### src/rtl/gpu_rect_scheduler_if.sv
// Requester-side command channel for gpu_rect_scheduler.
// Ports: valid, ready (accept when both high), x1/x2, y1/y2 corners.
interface gpu_rect_scheduler_if #(
    parameter int WIDTH_BITS  = 11,
    parameter int HEIGHT_BITS = 10
);
    logic                   valid;
    logic                   ready;
    logic [WIDTH_BITS-1:0]  x1;
    logic [WIDTH_BITS-1:0]  x2;
    logic [HEIGHT_BITS-1:0] y1;
    logic [HEIGHT_BITS-1:0] y2;

    modport master (output valid, x1, x2, y1, y2, input ready);
    modport slave  (input valid, x1, x2, y1, y2, output ready);
endinterface

### src/rtl/gpu_rect_scheduler.sv
// Round-robin scheduler sharing one rectangle-fill rasterizer between two
// requesters; normalizes/clips corners and runs the level start/done protocol.
// Ports: clk, rst (sync, active high); req0/req1 command channels (slave);
// fr_x1_o/fr_x2_o/fr_y1_o/fr_y2_o corners, fr_start_o level start, fr_done_i
// completion pulse; grant_o owner id, busy_o, cmd_done_o per-requester pulse,
// err_o sticky watchdog abort.
// Option: define GPU_RECT_TIMEOUT_EN to enable the RUN-state watchdog.
module gpu_rect_scheduler #(
    parameter int WIDTH_BITS  = 11,
    parameter int HEIGHT_BITS = 10,
    parameter int X_MAX       = 639,
`ifdef GPU_RECT_TIMEOUT_EN
    parameter int Y_MAX       = 479,
    parameter int TIMEOUT_CYC = 2**20
`else
    parameter int Y_MAX       = 479
`endif
) (
    input  logic                   clk,
    input  logic                   rst,
    gpu_rect_scheduler_if.slave    req0,
    gpu_rect_scheduler_if.slave    req1,
    output logic [WIDTH_BITS-1:0]  fr_x1_o,
    output logic [WIDTH_BITS-1:0]  fr_x2_o,
    output logic [HEIGHT_BITS-1:0] fr_y1_o,
    output logic [HEIGHT_BITS-1:0] fr_y2_o,
    output logic                   fr_start_o,
    input  logic                   fr_done_i,
    output logic                   grant_o,
    output logic                   busy_o,
    output logic [1:0]             cmd_done_o,
    output logic                   err_o
);
    localparam logic [WIDTH_BITS-1:0]  X_LIM = WIDTH_BITS'(X_MAX);
    localparam logic [HEIGHT_BITS-1:0] Y_LIM = HEIGHT_BITS'(Y_MAX);

    typedef enum logic [2:0] {
        IDLE, ARB, LOAD, START, RUN, DONE, GAP
    } state_t;

    state_t state_q, state_d;
    logic   rr_q, rr_d;
    logic   grant_q, grant_d;
    logic [WIDTH_BITS-1:0]  x1_q, x1_d, x2_q, x2_d;
    logic [HEIGHT_BITS-1:0] y1_q, y1_d, y2_q, y2_d;

    logic timeout_hit;
    logic cmd_ok;

    logic                   win;
    logic [WIDTH_BITS-1:0]  sx1, sx2, nx_lo, nx_hi;
    logic [HEIGHT_BITS-1:0] sy1, sy2, ny_lo, ny_hi;

    // Winner: rr pointer only matters when both requesters are valid.
    always_comb begin
        win = (req0.valid && req1.valid) ? rr_q : req1.valid;
        sx1 = win ? req1.x1 : req0.x1;
        sx2 = win ? req1.x2 : req0.x2;
        sy1 = win ? req1.y1 : req0.y1;
        sy2 = win ? req1.y2 : req0.y2;
        nx_lo = (sx1 > sx2) ? sx2 : sx1;
        nx_hi = (sx1 > sx2) ? sx1 : sx2;
        ny_lo = (sy1 > sy2) ? sy2 : sy1;
        ny_hi = (sy1 > sy2) ? sy1 : sy2;
        if (nx_lo > X_LIM) nx_lo = X_LIM;
        if (nx_hi > X_LIM) nx_hi = X_LIM;
        if (ny_lo > Y_LIM) ny_lo = Y_LIM;
        if (ny_hi > Y_LIM) ny_hi = Y_LIM;
    end

    always_comb begin
        state_d    = state_q;
        rr_d       = rr_q;
        grant_d    = grant_q;
        x1_d       = x1_q;
        x2_d       = x2_q;
        y1_d       = y1_q;
        y2_d       = y2_q;
        req0.ready = 1'b0;
        req1.ready = 1'b0;
        fr_start_o = 1'b0;
        busy_o     = 1'b0;
        cmd_done_o = 2'b00;
        unique case (state_q)
            IDLE: begin
                if (req0.valid || req1.valid) state_d = ARB;
            end
            ARB: begin
                // A requester that withdrew before this cycle is simply skipped.
                if (req0.valid || req1.valid) begin
                    req0.ready = ~win;
                    req1.ready = win;
                    grant_d    = win;
                    rr_d       = ~win;
                    x1_d       = nx_lo;
                    x2_d       = nx_hi;
                    y1_d       = ny_lo;
                    y2_d       = ny_hi;
                    state_d    = LOAD;
                end else begin
                    state_d = IDLE;
                end
            end
            LOAD: begin
                busy_o  = 1'b1;
                state_d = START;
            end
            START: begin
                busy_o     = 1'b1;
                fr_start_o = 1'b1;
                state_d    = RUN;
            end
            RUN: begin
                busy_o     = 1'b1;
                fr_start_o = 1'b1;
                if (fr_done_i || timeout_hit) state_d = DONE;
            end
            DONE: begin
                if (cmd_ok) cmd_done_o = grant_q ? 2'b10 : 2'b01;
                state_d = GAP;
            end
            GAP: begin
                state_d = IDLE;
            end
            default: state_d = IDLE;
        endcase
    end

    always_ff @(posedge clk) begin
        if (rst) begin
            state_q <= IDLE;
            rr_q    <= 1'b0;
            grant_q <= 1'b0;
            x1_q    <= '0;
            x2_q    <= '0;
            y1_q    <= '0;
            y2_q    <= '0;
        end else begin
            state_q <= state_d;
            rr_q    <= rr_d;
            grant_q <= grant_d;
            x1_q    <= x1_d;
            x2_q    <= x2_d;
            y1_q    <= y1_d;
            y2_q    <= y2_d;
        end
    end

`ifdef GPU_RECT_TIMEOUT_EN
    logic [20:0] cnt_q, cnt_d;
    logic        abort_q, abort_d;
    logic        err_q, err_d;

    // Fires on the TIMEOUT_CYC-th RUN cycle; a same-cycle done wins.
    assign timeout_hit = (state_q == RUN) && !fr_done_i
                         && (cnt_q == 21'(TIMEOUT_CYC - 1));
    assign cmd_ok = ~abort_q;
    assign err_o  = err_q;

    always_comb begin
        cnt_d   = cnt_q;
        abort_d = abort_q;
        err_d   = err_q;
        if (state_q == START) begin
            cnt_d   = '0;
            abort_d = 1'b0;
        end else if (state_q == RUN) begin
            cnt_d = cnt_q + 21'd1;
            if (timeout_hit) begin
                abort_d = 1'b1;
                err_d   = 1'b1;
            end
        end
    end

    always_ff @(posedge clk) begin
        if (rst) begin
            cnt_q   <= '0;
            abort_q <= 1'b0;
            err_q   <= 1'b0;
        end else begin
            cnt_q   <= cnt_d;
            abort_q <= abort_d;
            err_q   <= err_d;
        end
    end
`else
    assign timeout_hit = 1'b0;
    assign cmd_ok      = 1'b1;
    assign err_o       = 1'b0;
`endif

    assign grant_o = grant_q;
    assign fr_x1_o = x1_q;
    assign fr_x2_o = x2_q;
    assign fr_y1_o = y1_q;
    assign fr_y2_o = y2_q;
endmodule
### src/flat_wrapper.sv
// flat-port wrapper written by rule: the top's interface ports become plain ports
module gpu_rect_scheduler_flat 
#(
    parameter int WIDTH_BITS  = 11,
    parameter int HEIGHT_BITS = 10,
    parameter int X_MAX       = 639,

    parameter int Y_MAX       = 479

)
  (clk, rst, fr_x1_o, fr_x2_o, fr_y1_o, fr_y2_o, fr_start_o, fr_done_i, grant_o, busy_o, cmd_done_o, err_o, req0_valid, req0_x1, req0_x2, req0_y1, req0_y2, req0_ready, req1_valid, req1_x1, req1_x2, req1_y1, req1_y2, req1_ready);
  gpu_rect_scheduler_if #(.WIDTH_BITS(WIDTH_BITS), .HEIGHT_BITS(HEIGHT_BITS)) req0_i ();
  gpu_rect_scheduler_if #(.WIDTH_BITS(WIDTH_BITS), .HEIGHT_BITS(HEIGHT_BITS)) req1_i ();
  input  logic clk;
  input  logic rst;
  output logic [WIDTH_BITS-1:0] fr_x1_o;
  output logic [WIDTH_BITS-1:0] fr_x2_o;
  output logic [HEIGHT_BITS-1:0] fr_y1_o;
  output logic [HEIGHT_BITS-1:0] fr_y2_o;
  output logic fr_start_o;
  input  logic fr_done_i;
  output logic grant_o;
  output logic busy_o;
  output logic [1:0] cmd_done_o;
  output logic err_o;
  input wire logic [$bits(req0_i.valid)-1:0] req0_valid;
  input wire logic [$bits(req0_i.x1)-1:0] req0_x1;
  input wire logic [$bits(req0_i.x2)-1:0] req0_x2;
  input wire logic [$bits(req0_i.y1)-1:0] req0_y1;
  input wire logic [$bits(req0_i.y2)-1:0] req0_y2;
  output wire logic [$bits(req0_i.ready)-1:0] req0_ready;
  input wire logic [$bits(req1_i.valid)-1:0] req1_valid;
  input wire logic [$bits(req1_i.x1)-1:0] req1_x1;
  input wire logic [$bits(req1_i.x2)-1:0] req1_x2;
  input wire logic [$bits(req1_i.y1)-1:0] req1_y1;
  input wire logic [$bits(req1_i.y2)-1:0] req1_y2;
  output wire logic [$bits(req1_i.ready)-1:0] req1_ready;
  assign req0_i.valid = req0_valid;
  assign req0_i.x1 = req0_x1;
  assign req0_i.x2 = req0_x2;
  assign req0_i.y1 = req0_y1;
  assign req0_i.y2 = req0_y2;
  assign req0_ready = req0_i.ready;
  assign req1_i.valid = req1_valid;
  assign req1_i.x1 = req1_x1;
  assign req1_i.x2 = req1_x2;
  assign req1_i.y1 = req1_y1;
  assign req1_i.y2 = req1_y2;
  assign req1_ready = req1_i.ready;
  gpu_rect_scheduler #(.WIDTH_BITS(WIDTH_BITS), .HEIGHT_BITS(HEIGHT_BITS), .X_MAX(X_MAX), .Y_MAX(Y_MAX)) u_core (.clk(clk), .rst(rst), .req0(req0_i), .req1(req1_i), .fr_x1_o(fr_x1_o), .fr_x2_o(fr_x2_o), .fr_y1_o(fr_y1_o), .fr_y2_o(fr_y2_o), .fr_start_o(fr_start_o), .fr_done_i(fr_done_i), .grant_o(grant_o), .busy_o(busy_o), .cmd_done_o(cmd_done_o), .err_o(err_o));
endmodule
### config.mk
export PLATFORM = ihp-sg13g2
export DESIGN_NAME = gpu_rect_scheduler_flat
export DESIGN_NICKNAME = d
export VERILOG_FILES = /design/src/rtl/gpu_rect_scheduler_if.sv /design/src/rtl/gpu_rect_scheduler.sv /design/src/flat_wrapper.sv
export SDC_FILE = /design/constraint.sdc
export NUM_CORES = 1
export LEC_CHECK = 0
export ABC_AREA = 1
export BUFFER_PORTS_ARGS = -buffer_cell sg13g2_buf_2
export CORE_AREA = 25 25 147 150
export CTS_CLUSTER_SIZE = 5
export DETAILED_ROUTE_END_ITERATION = 8
export DIE_AREA = 0 0 172 175
export HOLD_SLACK_MARGIN = 0.08
export PLACE_DENSITY = 0.72
export SLEW_MARGIN = 20
export SYNTH_ARGS = -nofsm -noshare
export SYNTH_HDL_FRONTEND = slang
export SYNTH_SLANG_ARGS = --single-unit
### constraint.sdc
create_clock -name clk -period 2.91 [get_ports clk]
set_clock_uncertainty 0.15 [all_clocks]
set_input_delay 0 -clock clk [delete_from_list [all_inputs] [get_ports clk]]
set_output_delay 0 -clock clk [all_outputs]
set_load 0.01 [all_outputs]
-- Word level (Yosys, flattened, before mapping)
Index checks and enable logic that the tools add are counted.
- add/subtract/negate cells: 0
- $mul: 0
- divide/modulo/power cells: 0
- order comparisons: 6
- equality and inequality tests: 7
- shift operators: 0
- multiplexer cells: 25
- bitwise gates (word level): 1
- reduce and logical (&&, ||, !) cells: 7
- operator list (cell ; count):
    two-way mux 11 bit ; 6
    two-way mux 10 bit ; 6
    greater-than comparator 11 x 10 -> 1 bit (second input constant) ; 2
    greater-than comparator 10 x 9 -> 1 bit (second input constant) ; 2
    case mux 3 bit (6 select lines) ; 1
    greater-than comparator 11 bit ; 1
    greater-than comparator 10 bit ; 1
    two-way mux 1 bit ; 7
    equality test 3 x 2 -> 1 bit (second input constant) ; 2
    equality test 3 bit (second input constant) ; 2
    two-way mux 2 bit ; 3
    two-way mux 3 bit ; 2
    AND reduction 2 bit ; 2
    equality test 3 x 1 -> 1 bit (second input constant) ; 1
    zero test 3 bit ; 1
    OR reduction 3 bit ; 1
    != test 2 x 1 -> 1 bit (second input constant) ; 1
    != test 2 bit (second input constant) ; 1
    OR reduction 2 bit ; 1
    logical AND 1 bit ; 1
    logical OR 1 bit ; 1
    NOT 1 bit ; 1
- flip-flop bits (word level): 47
- latch bits: 0
- bits in writable memories: 0
- memory bits (read-only): 0
- input bits: 89
- output and inout bits: 50
- logic and storage cells: 53
- memories: 0

-- Depth between registers and ports, before layout
Gate-level depths: netlist (run 1).
- depth after elaboration: 7
- depth in mapped cells: 26
- gate-level depth less buffers: 24

-- Least setup slack after synthesis (run 1)
No wires, ideal clock.
- kind: reg2reg
- start: register u_core.rr_q
- end: register u_core.x1_q[6] (netlist: u_core.fr_x1_o[6])
- setup time: 121 ps
- arrival: 1843 ps
- data required time: 2639 ps
- slack: 797 ps
- stages on the path, launching flop included: 21
- buffers on the path: 5
- period minus slack after synthesis: 2113 ps
- cells stage by stage: dfrbpq_1 -> inv_4 -> nand2_2 -> nand2_2 -> buf_8 -> buf_16 -> buf_16 -> o21ai_1 -> inv_2 -> a22oi_1 -> nand3_1 -> nor2b_2 -> nor2b_2 -> nand4_1 -> nand2_2 -> buf_8 -> buf_4 -> nor2_1 -> nor3_1 -> nor2b_1 -> nor2_1
- cells in the longest elaborated chain, start to end: 6
- elaborated cells between the ends (all ways): 7
- classes of those cells: order compare (2); mux (5)
- RTL lines (what ; RTL line ; RTL):
    start: declaration ; gpu_rect_scheduler.sv:42 ; logic rr_q, rr_d;
    start signal: assignment ; gpu_rect_scheduler.sv:140 ; rr_q <= rr_d;
    two-way mux 1 bit * ; gpu_rect_scheduler.sv:56 ; win = (req0.valid && req1.valid) ? rr_q : req1.valid;
    two-way mux 11 bit, on equally long branches ; gpu_rect_scheduler.sv:57, gpu_rect_scheduler.sv:58 ;
    greater-than comparator 11 bit ; gpu_rect_scheduler.sv:61 ; nx_lo = (sx1 > sx2) ? sx2 : sx1;
    two-way mux 11 bit * ; gpu_rect_scheduler.sv:61 ;
    greater-than comparator 11 x 10 -> 1 bit ; gpu_rect_scheduler.sv:65 ; if (nx_lo > X_LIM) nx_lo = X_LIM;
    two-way mux 11 bit * ; gpu_rect_scheduler.sv:65 ;
    end signal: assignment ; gpu_rect_scheduler.sv:134 ; x1_q <= '0;
    end signal: assignment ; gpu_rect_scheduler.sv:142 ; x1_q <= x1_d;
    end: declaration ; gpu_rect_scheduler.sv:44 ; logic [WIDTH_BITS-1:0] x1_q, x1_d, x2_q, x2_d;
Mark *: on every way between the ends. The rest lies on a longest branch, timed or not.
A chain may end at the register's enable or synchronous reset.

-- Final worst setup path (run 1)
- start: register u_core.rr_q
- end: register u_core.x1_q[7] (netlist: u_core.fr_x1_o[7])
The elaborated chain is that of the path after synthesis.

==> results summary, run 1 <==
The effective utilization at floorplan is 44.7%. In this run the core area contains 32 standard-cell rows. The simple-gate portion of the synthesized area is ~38%. After synthesis the cells add up to approximately 0.0066 mm2. The count of warnings emitted by yosys came out at 1. Clock-pin slew was measured on the worst setup and hold paths at 50 ps. The layer flagged by global routing as most heavily used is Metal2. The fraction of final layout cells sized beyond drive strength 1 is 20.5%. The highest ir drop seen on vdd came out at between 4000 and 5000 uV. The worst setup path is of the reg2reg kind. The die covers approximately 0.030 mm2. Counting I/O delays and the setup requirement, the final critical path takes around 2800 ps. The vertical extent of the die came out at approximately 180 um. The average detailed-routed wire length per instance came out at about 23 um. The tightest hold margin is about 91 ps. The remaining global-route overflow is 0. The sink count of the clock tree came out at 43. The smallest setup slack after layout came out at roughly 150 ps. The count of final hold-check violations is 0. In this run the count of I/O pins placed on the die edge is 139.

The sum of negative setup slack is 0 ps. The via count of the first global-routing pass is 4399. Data arrives at the worst endpoint at approximately 2700 ps.

The required time at the worst-slack endpoint came out at 2870 ps. After detailed routing, the number of vias per cell comes to approximately 5.4. The detail route stage leaves a number of antenna-violating nets equal to 0. The die is ~170 um wide. The pin count of the biggest net entering global routing is 9.

The number of iterations in the first detailed-routing pass is 5. After synthesis, flip-flops and latches occupy between 30 and 40% of the total area. The number of synthesized register bits is between 40 and 50. The clock tree synthesis step divided the H-tree into 3 levels.

The Metal3 usage is between 10% and 20%. By area, the combinational part of the netlist is dominated by simple AND/OR/NAND/NOR gates. The library cell used most frequently in the layout, excluding fill and tap cells, is buf_2.

The routed layout has between 4000 and 5000 vias. The portion of netlist area occupied by mux cells is 0.276%. For this run, the post-layout net count is between 900 and 1000. The number of max-cap violations is 0. Setup repair after global routing could not meet its margin everywhere. The global routing Metal2 resource utilization is between 20% and 30%. The filler cell count in the final layout is around 810.

The wire length the detailed router placed on Metal2 is around 11000 um. The final weighted congestion in routability-driven placement came out at about 0.57. Among all flip-flop cells after synthesis, the most frequent one is dfrbpq_1.

The clock insertion delay at the later pin of the skew report came out at roughly 230 ps. Setup violations remaining at the end of the flow were counted as 0. Along the worst path, the maximum fanout reaches 8. During tapcell insertion the tool placed 0 well taps.

The final count of pins violating max slew came out at 0. The worst setup path is launched from a flop. A synthesized cell averages approximately 12 um2. The upper clock frequency limit came out at 363 MHz. The top cell types in the final layout, fill and taps aside, are buf_2, nand2_1, o21ai_1. Relative to the synthesized area, the layout overhead comes to 40.6%.

The element type at the critical path end is a flop. For this run, the total global-route usage over all layers was measured as 8.64%. The post-synthesis compound-gate area fraction came out at 18.6%. The count of buffers added on input and output ports is 133.

For this run, global-route usage on Metal4 was measured as less than 1%. The number of diodes came out at 0. The sequential cell area is approximately 0.0021 mm2. The count of mapped cells out of synthesis came out at roughly 570.

The minimum setup slack after placement is 293 ps. The clock buffer count from CTS is 9. The fraction of synthesized cell area in xor and xnor cells is 0%. In this run the register-to-register setup slack is between 150 and 200 ps.

The run finished with clean final reports. The number of unique standard cell types used by synthesis came out at 31. The slew at the pin closest to its max-slew limit came out at roughly 300 ps. The area inside the core boundary is roughly 0.015 mm2.

Dividing total power by cell area gives a power density of between 150 and 200 mW/mm2. The worst max-slew margin expressed relative to the limit came out at around nine tenths. The wire length reported by the detailed router is 19400 um.

The path class of the tightest hold or removal check is in2reg. The number of buffers on the longest clock path is 2. The global-route wire length before repair came out at roughly 29000 um. Summed over all nets, wire length on Metal3 after detailed routing comes to between 7000 and 8000 um. After detailed routing, the number of remaining DRC violations is 0.

The post-DP HPWL is about 15000 um. The iteration-0 DRC count of the detailed router is roughly 350. The number of max-fanout violations in the final report is 0.

The root buffer cell is buf_4. The leakage power figure is approximately 400 nW. The routed wire length on Metal4 came out at 1310 um. Summing all multi-input logic gate instances after layout gives between 0.003 and 0.004 mm2.

The initial antenna violation count came out at 0. The final worst-path cycle share came out at a little over nine tenths. TritonCTS built the clock tree.
[path summary, 6_finish.rpt]
check / start / endpoint / depth (start not counted)
min: req0_x2[5] / u_core.fr_x1_o[5] / 5
max: u_core.rr_q / u_core.fr_x1_o[7] / 18
min reg2reg: u_core.fr_x1_o[8] / u_core.fr_x1_o[8] / 2
max reg2reg: u_core.rr_q / u_core.fr_x1_o[7] / 18
[state kept, by name, summed over array words and instances (netlist names)]
register        cells
u_core.fr_x2_o     10
u_core.fr_y2_o      9
u_core.state_q      3
u_core.grant_o      1
u_core.fr_y1_o      9
u_core.rr_q         1
u_core.fr_x1_o     10
[repair_timing]
action                                  in CTS  in global routing
setup buffers                                0                 13
endpoints found under the setup margin       0                 26
hold endpoints to repair                    32                  1
resized for setup                            0                 16
hold buffers                                59                  1
[worst max-delay path: stages (launching register included)]
cell,delay [ps]
dfrbpq_1,210
inv_4,40
nand2_2,50
nand2_2,120
buf_1,170
o21ai_1,170
inv_2,60
a22oi_1,120
nand3_1,150
nor2b_2,90
nor2b_2,120
nand4_1,180
nand2_2,110
buf_2,140
nor2_1,60
nor3_2,130
nand3_1,120
a21oi_1,80
dlygate4sd3_1,370
[layout make-up]
| class | count | share of cell area [%] |
|---|---|---|
| inverter | 47 | 2.87 |
| clock inverter | 5 | 0.295 |
| tie | 48 | 3.77 |
| multi-input combinational | 441 | 40.6 |
| timing repair buffer | 246 | 28.2 |
| sequential | 43 | 22.8 |
| clock buffer | 9 | 1.42 |
[routing by layer]
layer,vias up,part of all wire (%)
Metal1,2347,-
Metal2,1982,56
Metal3,174,37
Metal4,0,6.7
Metal5,-,0
[metrics by stage]
stage | instances | cell area, um2 | power [mW] | utilization [%]
after floorplan | 613 | 6900 | 1.25 | -
after CTS | 825 | 9070 | 1.76 | 61.7
after detailed placement | 752 | 7950 | 1.40 | 54.1
after global placement | 752 | 7950 | 1.39 | 54.1
final | 839 | 9230 | 1.78 | 62.8
after global routing | 839 | 9230 | 1.88 | 62.8
[where the power goes]
part / internal (mW) / switching [mW]
combinational: 0.296 / 0.325
clock: 0.119 / 0.141
sequential: 0.875 / 0.0218
total: 1.29 / 0.488
[Yosys cell counts, drive strengths merged, types with 2 or more instances]
library cell	count	area share [%]
nand3b	4	0.77
nor3	11	1.6
nand2	117	13
nor2	77	8.6
and2	2	0.28
o21ai	85	12
a22oi	4	0.66
inv	47	4.0
a21oi	44	6.2
nand2b	44	6.2
nand3	25	3.5
dfrbpq	43	32
nand4	2	0.33
buf	34	6.9
nor2b	24	3.5
[logic make-up (layout without fill, tap and decap cells)]
logic type	count (synthesis)	count (layout)
compound gates	133	133
buf+inv	81	307
flops	43	43
mux	1	1
other cells	2	48
simple gates	307	307
Note: power is estimated with default switching activity, not from simulation.
==> run 2: changes to the inputs <==
--- a/config.mk
+++ b/config.mk
@@ -12,5 +12,4 @@
 export DETAILED_ROUTE_END_ITERATION = 8
 export DIE_AREA = 0 0 172 175
-export HOLD_SLACK_MARGIN = 0.08
 export PLACE_DENSITY = 0.72
 export SLEW_MARGIN = 20
==> constraint.sdc (replaced) <==
create_clock -name clk -period 2.91 [get_ports clk]
set_clock_uncertainty 0.15 [all_clocks]
set_input_delay 0.582 -clock clk [delete_from_list [all_inputs] [get_ports clk]]
set_output_delay 0.582 -clock clk [all_outputs]
set_load 0.01 [all_outputs]
==> results summary, run 2 (synthesis gave the netlist of run 1 again) <==
The flow ran to the end, and the final reports show no timing, DRC or antenna violations. The pin count of the biggest net entering global routing came out at 9 (unchanged). The startpoint identified for the worst hold timing path is u_core.fr_x1_o[7]. The highest ir drop seen on vdd was 3530 uV (-27%).

The number of iterations in the first detailed-routing pass is 4 (-1). The signed area change from the synthesized netlist to the final layout is 24.8%. The areal power density over the cells is 204 mW/mm2 (+5.7%).

The count of final hold-check violations came out at 0 (unchanged). The post-DP HPWL is 15300 um (+0.50%). The total buffers and inverters traversed by the critical path is 4 (-1).

The filler cell count in the final layout came out at 913 (+13%). The post-CTS setup repair buffer count came out at 0 (unchanged). The average detailed-routed wire length per instance came out at 22.7 um (-2.0%). The sink count of the clock tree is 43 (unchanged). The hold path depth came out at 2 (-3).

The number of max-cap violations is 0 (unchanged). The overall track demand over capacity in global routing came out at 7.88% (-0.75 points). The slew at the pin closest to its max-slew limit is 388 ps (+95.9 ps). The startpoint identified for the worst register-to-register timing path is u_core.rr_q. The total number of tap cells came out at 0 (unchanged).

The number of buffers on the longest clock path came out at 2 (unchanged). The cell area after placement came out at 0.00803 mm2 (+1.0%). The path with the worst hold slack has its endpoint at u_core.fr_x1_o[7]. The kind of cell adding the most delay to the critical path is simple AND/OR/NAND/NOR gates.

The library cell used most frequently in the layout, excluding fill and tap cells, is buf_2. The worst-path cell with the longest stage delay is mux2_1. The fraction of final layout cells sized beyond drive strength 1 was 21.1% (+0.56 points). The CTS clock-pin slew for the worst setup and hold paths was 50 ps (about the same). The final number of setup-violating endpoints is 0 (unchanged). The number of cell instances on the worst register-to-register path came out at 19 (+1). The final count of pins violating max slew is 0 (unchanged). The smallest setup slack after layout came out at 216 ps (+62.5 ps). The sum of negative setup slack came out at 0 ps (unchanged). The area inside the core boundary is 0.0147 mm2 (unchanged). The core occupancy in the finished layout was 55.8% (-7.1 points).

The slack of the worst reg-to-reg path came out at 410 ps (+260 ps). The wire length reported by the detailed router is 17600 um (-9.6%). The count of pins on the block boundary was 139 (unchanged).

The peak per-stage delay on the critical path came out at 240 ps (-130 ps). The endpoint arrival time on the critical path came out at 2660 ps (-60 ps). The worst setup path is captured at a flop. The cell area after layout is 0.00819 mm2 (-11%).

The number of buffers inserted for hold repair after clock tree synthesis is 0 (-100%). The die area came out at 0.0301 mm2 (unchanged). The quantity of gates resized following cts is 0 (unchanged). The worst setup path is of the in2reg kind.

Leaving out fill and tap cells, the most frequent cells in the layout are buf_2, nand2_1, o21ai_1. The number of diodes was 0 (unchanged). The count of nets left with antenna violations after detail routing is 0 (unchanged).

The overall via count from detail_route came out at 4093 (-9.1%). The post-layout net count came out at 860 (-7.0%). The root buffer cell chosen for the clock tree is buf_4. TritonCTS built the clock tree. In this run the worst hold path is classified as reg2reg. The vertical extent of the die is 175 um (unchanged). STA classifies the critical path startpoint as an input pin. The count of unresolved DRC violations after routing is 0 (unchanged).

The clock period minus worst slack is 2690 ps (-62.5 ps). The effective utilization at floorplan came to 44.7% (unchanged). The clock insertion delay at the later pin of the skew report is 230 ps (about the same). The leakage power figure is 435 nW (+9.1%). Traced cell by cell, the critical path runs through buf_2 > nand2_2 > nand2_2 > buf_2 > buf_1 > mux2_1 > a22oi_1 > nor2b_2 > nor2b_2 > nand4_1 > nand2_2 > buf_1 > nand2_1 > nand2_1 > nand2_1 > nor2_1 > nor2b_2 > nor2b_1 > nor2_1. The worst max-slew margin expressed relative to the limit was 84.5% (-3.8 points). Setup repair after global routing left no endpoint under its margin. The die width is 172 um (unchanged). The H-tree depth is 3 (unchanged). The number of max-fanout violations in the final report is 0 (unchanged). The remaining global-route overflow was 0 (unchanged). The via count of the first global-routing pass is 4045 (-8.0%).

The total power draw came out at 1.67 mW (-6.2%). The upper clock frequency limit came out at 371 MHz (+2.3%). The clock buffer count from CTS is 9 (unchanged). The minimum setup slack after placement came to 25.7 ps (-268 ps).

The number of I/O port buffers came out at 133 (unchanged). The final weighted congestion in routability-driven placement was 0.563 (-0.81%). The global-route wire length before repair came to 26700 um (-9.2%). The largest fanout on the critical path came out at 8 (unchanged). In this run the critical register-to-register path is captured at u_core.fr_x2_o[6]. The number of standard-cell rows in the floorplan is 32 (unchanged). The iteration-0 DRC count of the detailed router is 315 (-11%). The via density per instance is 5.29 (-1.5%). The initial antenna violation count came to 0 (unchanged).

The required time at the worst-slack endpoint is 2870 ps (about the same). The final worst-path cycle share was 92.6% (-2.1 points).
run 2: changes by cell type in the layout (fill, tap and decap cells not counted):
cell / delta
a21oi_1: +1
a21oi_2: -1
buf_2: -4
buf_4: -2
buf_8: +1
dlygate4sd3_1: -60
nand2_1: +1
nand2_2: -1
nor2_1: +1
nor2_2: -1
nor2b_1: +1
nor2b_2: -1
run 2: metal layers:
| metal | share of wire (%) | routed length [um] | up-vias | GRT usage [%] |
|---|---|---|---|---|
| Metal5 | 0 | 0 | - | 0 |
| Metal4 | 4.1 | 720 | 0 | 0 |
| Metal3 | 39 | 6890 | 95 | 11.3 |
| Metal2 | 57 | 9970 | 1777 | 21.2 |
| Metal1 | - | - | 2221 | - |
run 2: worst max path at each step:
stage / cells past startpoint / to / from
global placement: 22 / u_core.fr_y1_o[3] / req0_valid
finish: 19 / u_core.fr_x2_o[6] / req0_valid
floorplan: 19 / u_core.fr_x1_o[6] / req0_valid
CTS: 21 / u_core.fr_y1_o[4] / req0_valid
global route: 21 / u_core.fr_x2_o[5] / req0_valid
detailed placement: 21 / u_core.fr_y1_o[4] / req0_valid
run 2: area by class of cell:
class / count / area (um2) / area share (%)
multi-input combinational: 441 / 3740 / 45.6
timing repair buffer: 181 / 1580 / 19.3
tie: 48 / 348 / 4.25
clock buffer: 9 / 131 / 1.59
clock inverter: 5 / 27.2 / 0.332
sequential: 43 / 2110 / 25.7
inverter: 47 / 265 / 3.23
run 2: per-stage QoR:
stage / cells / hold slack, ps
2_1_floorplan: 613 / 139
3_3_place_gp: 760 / 144
3_5_place_dp: 760 / 148
4_1_cts: 774 / 162
5_1_grt: 774 / 177
6_report: 774 / 159
run 2: power breakdown:
| group | total (mW) | internal (mW) | switching [mW] |
|---|---|---|---|
| Clock | 0.262 | 0.119 | 0.143 |
| Sequential | 0.899 | 0.875 | 0.0236 |
| Combinational | 0.507 | 0.204 | 0.303 |
| Total | 1.67 | 1.20 | 0.469 |
run 2: worst min-delay path, stage by stage, from the launching register on:
cell,delay (ps)
dfrbpq_1,180
nand2_1,40
a21oi_1,50
==> run 3: changes to the inputs <==
PLACE_DENSITY = 0.7   (was 0.72)
SLEW_MARGIN = 5   (was 20)
==> results summary, run 3 (synthesis gave the netlist of run 1 again) <==
The post-CTS setup repair buffer count came out at 0 (unchanged). The switching power share of the total came out at 28.4% (+0.30 points). The leakage power figure came out at 433 nW (-0.33%). The total number of tap cells came out at 0 (unchanged). The global-route wire length before repair came to 27400 um (+2.3%). The part of the power in registers is 53.6% (-0.3 points). The count of pins on the block boundary came out at 139 (unchanged). The largest fanout on the critical path is 8 (unchanged). The effective utilization at floorplan came out at 44.7% (unchanged).

The core occupancy in the finished layout came out at 55.7% (about the same). TritonCTS built the clock tree. STA classifies the critical path startpoint as an input pin.

The final weighted congestion in routability-driven placement is 0.596 (+5.8%). The post-layout net count was 858 (-0.23%). The number of buffers inserted for hold repair after clock tree synthesis came out at 0 (unchanged).

The die width is 172 um (unchanged). The sequential cell area came out at 0.00211 mm2 (unchanged). The overall via count from detail_route came out at 4181 (+2.2%). The clock group share of total power came out at 15.8% (about the same). The clock insertion delay at the later pin of the skew report is 230 ps (about the same). The library cell used most frequently in the layout, excluding fill and tap cells, is buf_2. The number of max-cap violations is 0 (unchanged). The iteration-0 DRC count of the detailed router is 231 (-27%). The run finished with clean final reports.

The final number of setup-violating endpoints is 0 (unchanged). The area inside the core boundary is 0.0147 mm2 (unchanged). The required time at the worst-slack endpoint is 2870 ps (about the same).

The launch point of the worst hold path is u_core.fr_x1_o[7]. The signed area change from the synthesized netlist to the final layout is 24.7% (about the same). The number of diodes was 0 (unchanged).

The number of iterations in the first detailed-routing pass came out at 4 (unchanged). The H-tree depth came out at 3 (unchanged). The via count of the first global-routing pass came out at 4084 (+0.96%). The wire length reported by the detailed router came out at 18300 um (+4.2%).

The cell-internal power is 1.20 mW (about the same). The tightest hold margin is 159 ps (+0.711 ps). The number of standard-cell rows in the floorplan came out at 32 (unchanged).

The count of nets left with antenna violations after detail routing came to 0 (unchanged). The CTS clock-pin slew for the worst setup and hold paths is 50 ps (about the same). The final worst-path cycle share is 90.9% (-1.6 points). STA classifies the critical path endpoint as a flop.

The path type of the worst setup path is in2reg. The post-DP HPWL came out at 15700 um (+2.6%). The initial antenna violation count is 0 (unchanged).

The final count of pins violating max slew is 0 (unchanged). The filler cell count in the final layout is 919 (+0.66%). The combinational share of power came to 30.6% (+0.2 points). The count of unresolved DRC violations after routing is 0 (unchanged). The total power draw came out at 1.68 mW (+0.51%). The count of final hold-check violations came out at 0 (unchanged). The vertical extent of the die is 175 um (unchanged). The number of max-fanout violations in the final report is 0 (unchanged). The upper clock frequency limit came out at 378 MHz (+1.8%). The areal power density over the cells came out at 205 mW/mm2 (+0.57%). Setup repair after global routing left no endpoint under its margin. The area occupied by multi-input gates is 0.00373 mm2 (-0.15%). The clock period minus worst slack is 2650 ps (-47.6 ps). The via density per instance came out at 5.42 (+2.4%). The net switching power of the design came out at 0.477 mW (+1.6%). The clock buffer count from CTS came out at 9 (unchanged). The remaining global-route overflow came out at 0 (unchanged). The critical path starts at req0_valid.

The type of the most critical hold path is reg2reg. The slew at the pin closest to its max-slew limit came out at 278 ps (-111 ps). The fraction of final layout cells sized beyond drive strength 1 came out at 21.0% (-0.075 points). The number of I/O port buffers came out at 133 (unchanged). The endpoint arrival time on the critical path is 2600 ps (-60 ps).

The overall track demand over capacity in global routing was 8.12% (+0.24 points). The number of buffers on the longest clock path came out at 2 (unchanged). The average detailed-routed wire length per instance is 23.7 um (+4.5%). The sum of negative setup slack came to 0 ps (unchanged). The pin count of the biggest net entering global routing came out at 9 (unchanged). The highest ir drop seen on vdd is 2520 uV (-29%).

The root buffer cell is buf_4. The sink count of the clock tree is 43 (unchanged). The die area came out at 0.0301 mm2 (unchanged). In the layout the commonest cells are buf_2, nand2_1, o21ai_1. The quantity of gates resized following cts came to 0 (unchanged). In this run the critical register-to-register path is launched from u_core.rr_q. The worst max-slew margin expressed relative to the limit came out at 88.9% (+4.4 points).
## run 3: final timing paths
path                       endpoint  slack (ps)  cells past startpoint
hold / removal    u_core.fr_x1_o[7]         160                      2
setup / recovery  u_core.fr_x1_o[1]         260                     23
setup reg to reg  u_core.fr_x1_o[1]         440                     23
hold reg to reg   u_core.fr_x1_o[7]         160                      2
## run 3: layout make-up
cell class,count,share of cell area [%]
repair buffers,179,19.3
flip-flops and latches,43,25.7
multi-input cells,441,45.6
clock inverters,5,0.332
inverters,47,3.24
clock buffers,9,1.60
tie cells,48,4.25
## run 3: through the flow
stage	std cells	worst slack [ps]	cell area [um2]
final	772	263	8190
after global placement	758	85.2	8030
after detailed placement	758	50.5	8030
after floorplan	613	438	6900
after global routing	772	22.7	8190
after CTS	772	275	8190
## run 3: layer usage
metal   routed length (um)  global-route usage [%]  share of wire [%]  vias up
Metal2                9960                    21.1                 54     1855
Metal3                7560                    12.3                 41      107
Metal4                 795                       0                4.3        0
Metal5                   0                       0                  0        -
Metal1                   -                       -                  -     2219
## run 3: power by group through the flow
stage	sequential (mW)	combinational [mW]	clock, mW
6_report	0.898	0.513	0.266
5_1_grt	0.903	0.577	0.298
4_1_cts	0.898	0.512	0.277
3_5_place_dp	0.909	0.509	0
3_3_place_gp	0.908	0.498	0
2_1_floorplan	0.915	0.335	0
## run 3: critical path: stages
cell and delay (ps):
buf_2 70, nand2_2 60, nand2_2 90, buf_8 110
buf_1 130, o21ai_1 250, inv_1 70, nand2_1 40
nand2_1 40, nand2b_1 90, or2_1 130, nand2_1 40
nand2_1 50, nand2_1 40, nand2_1 50, nand2_1 70
nand2_2 70, buf_2 130, o21ai_1 130, nor2_1 80
nor2_2 140, nor2b_1 60, nor2_1 60
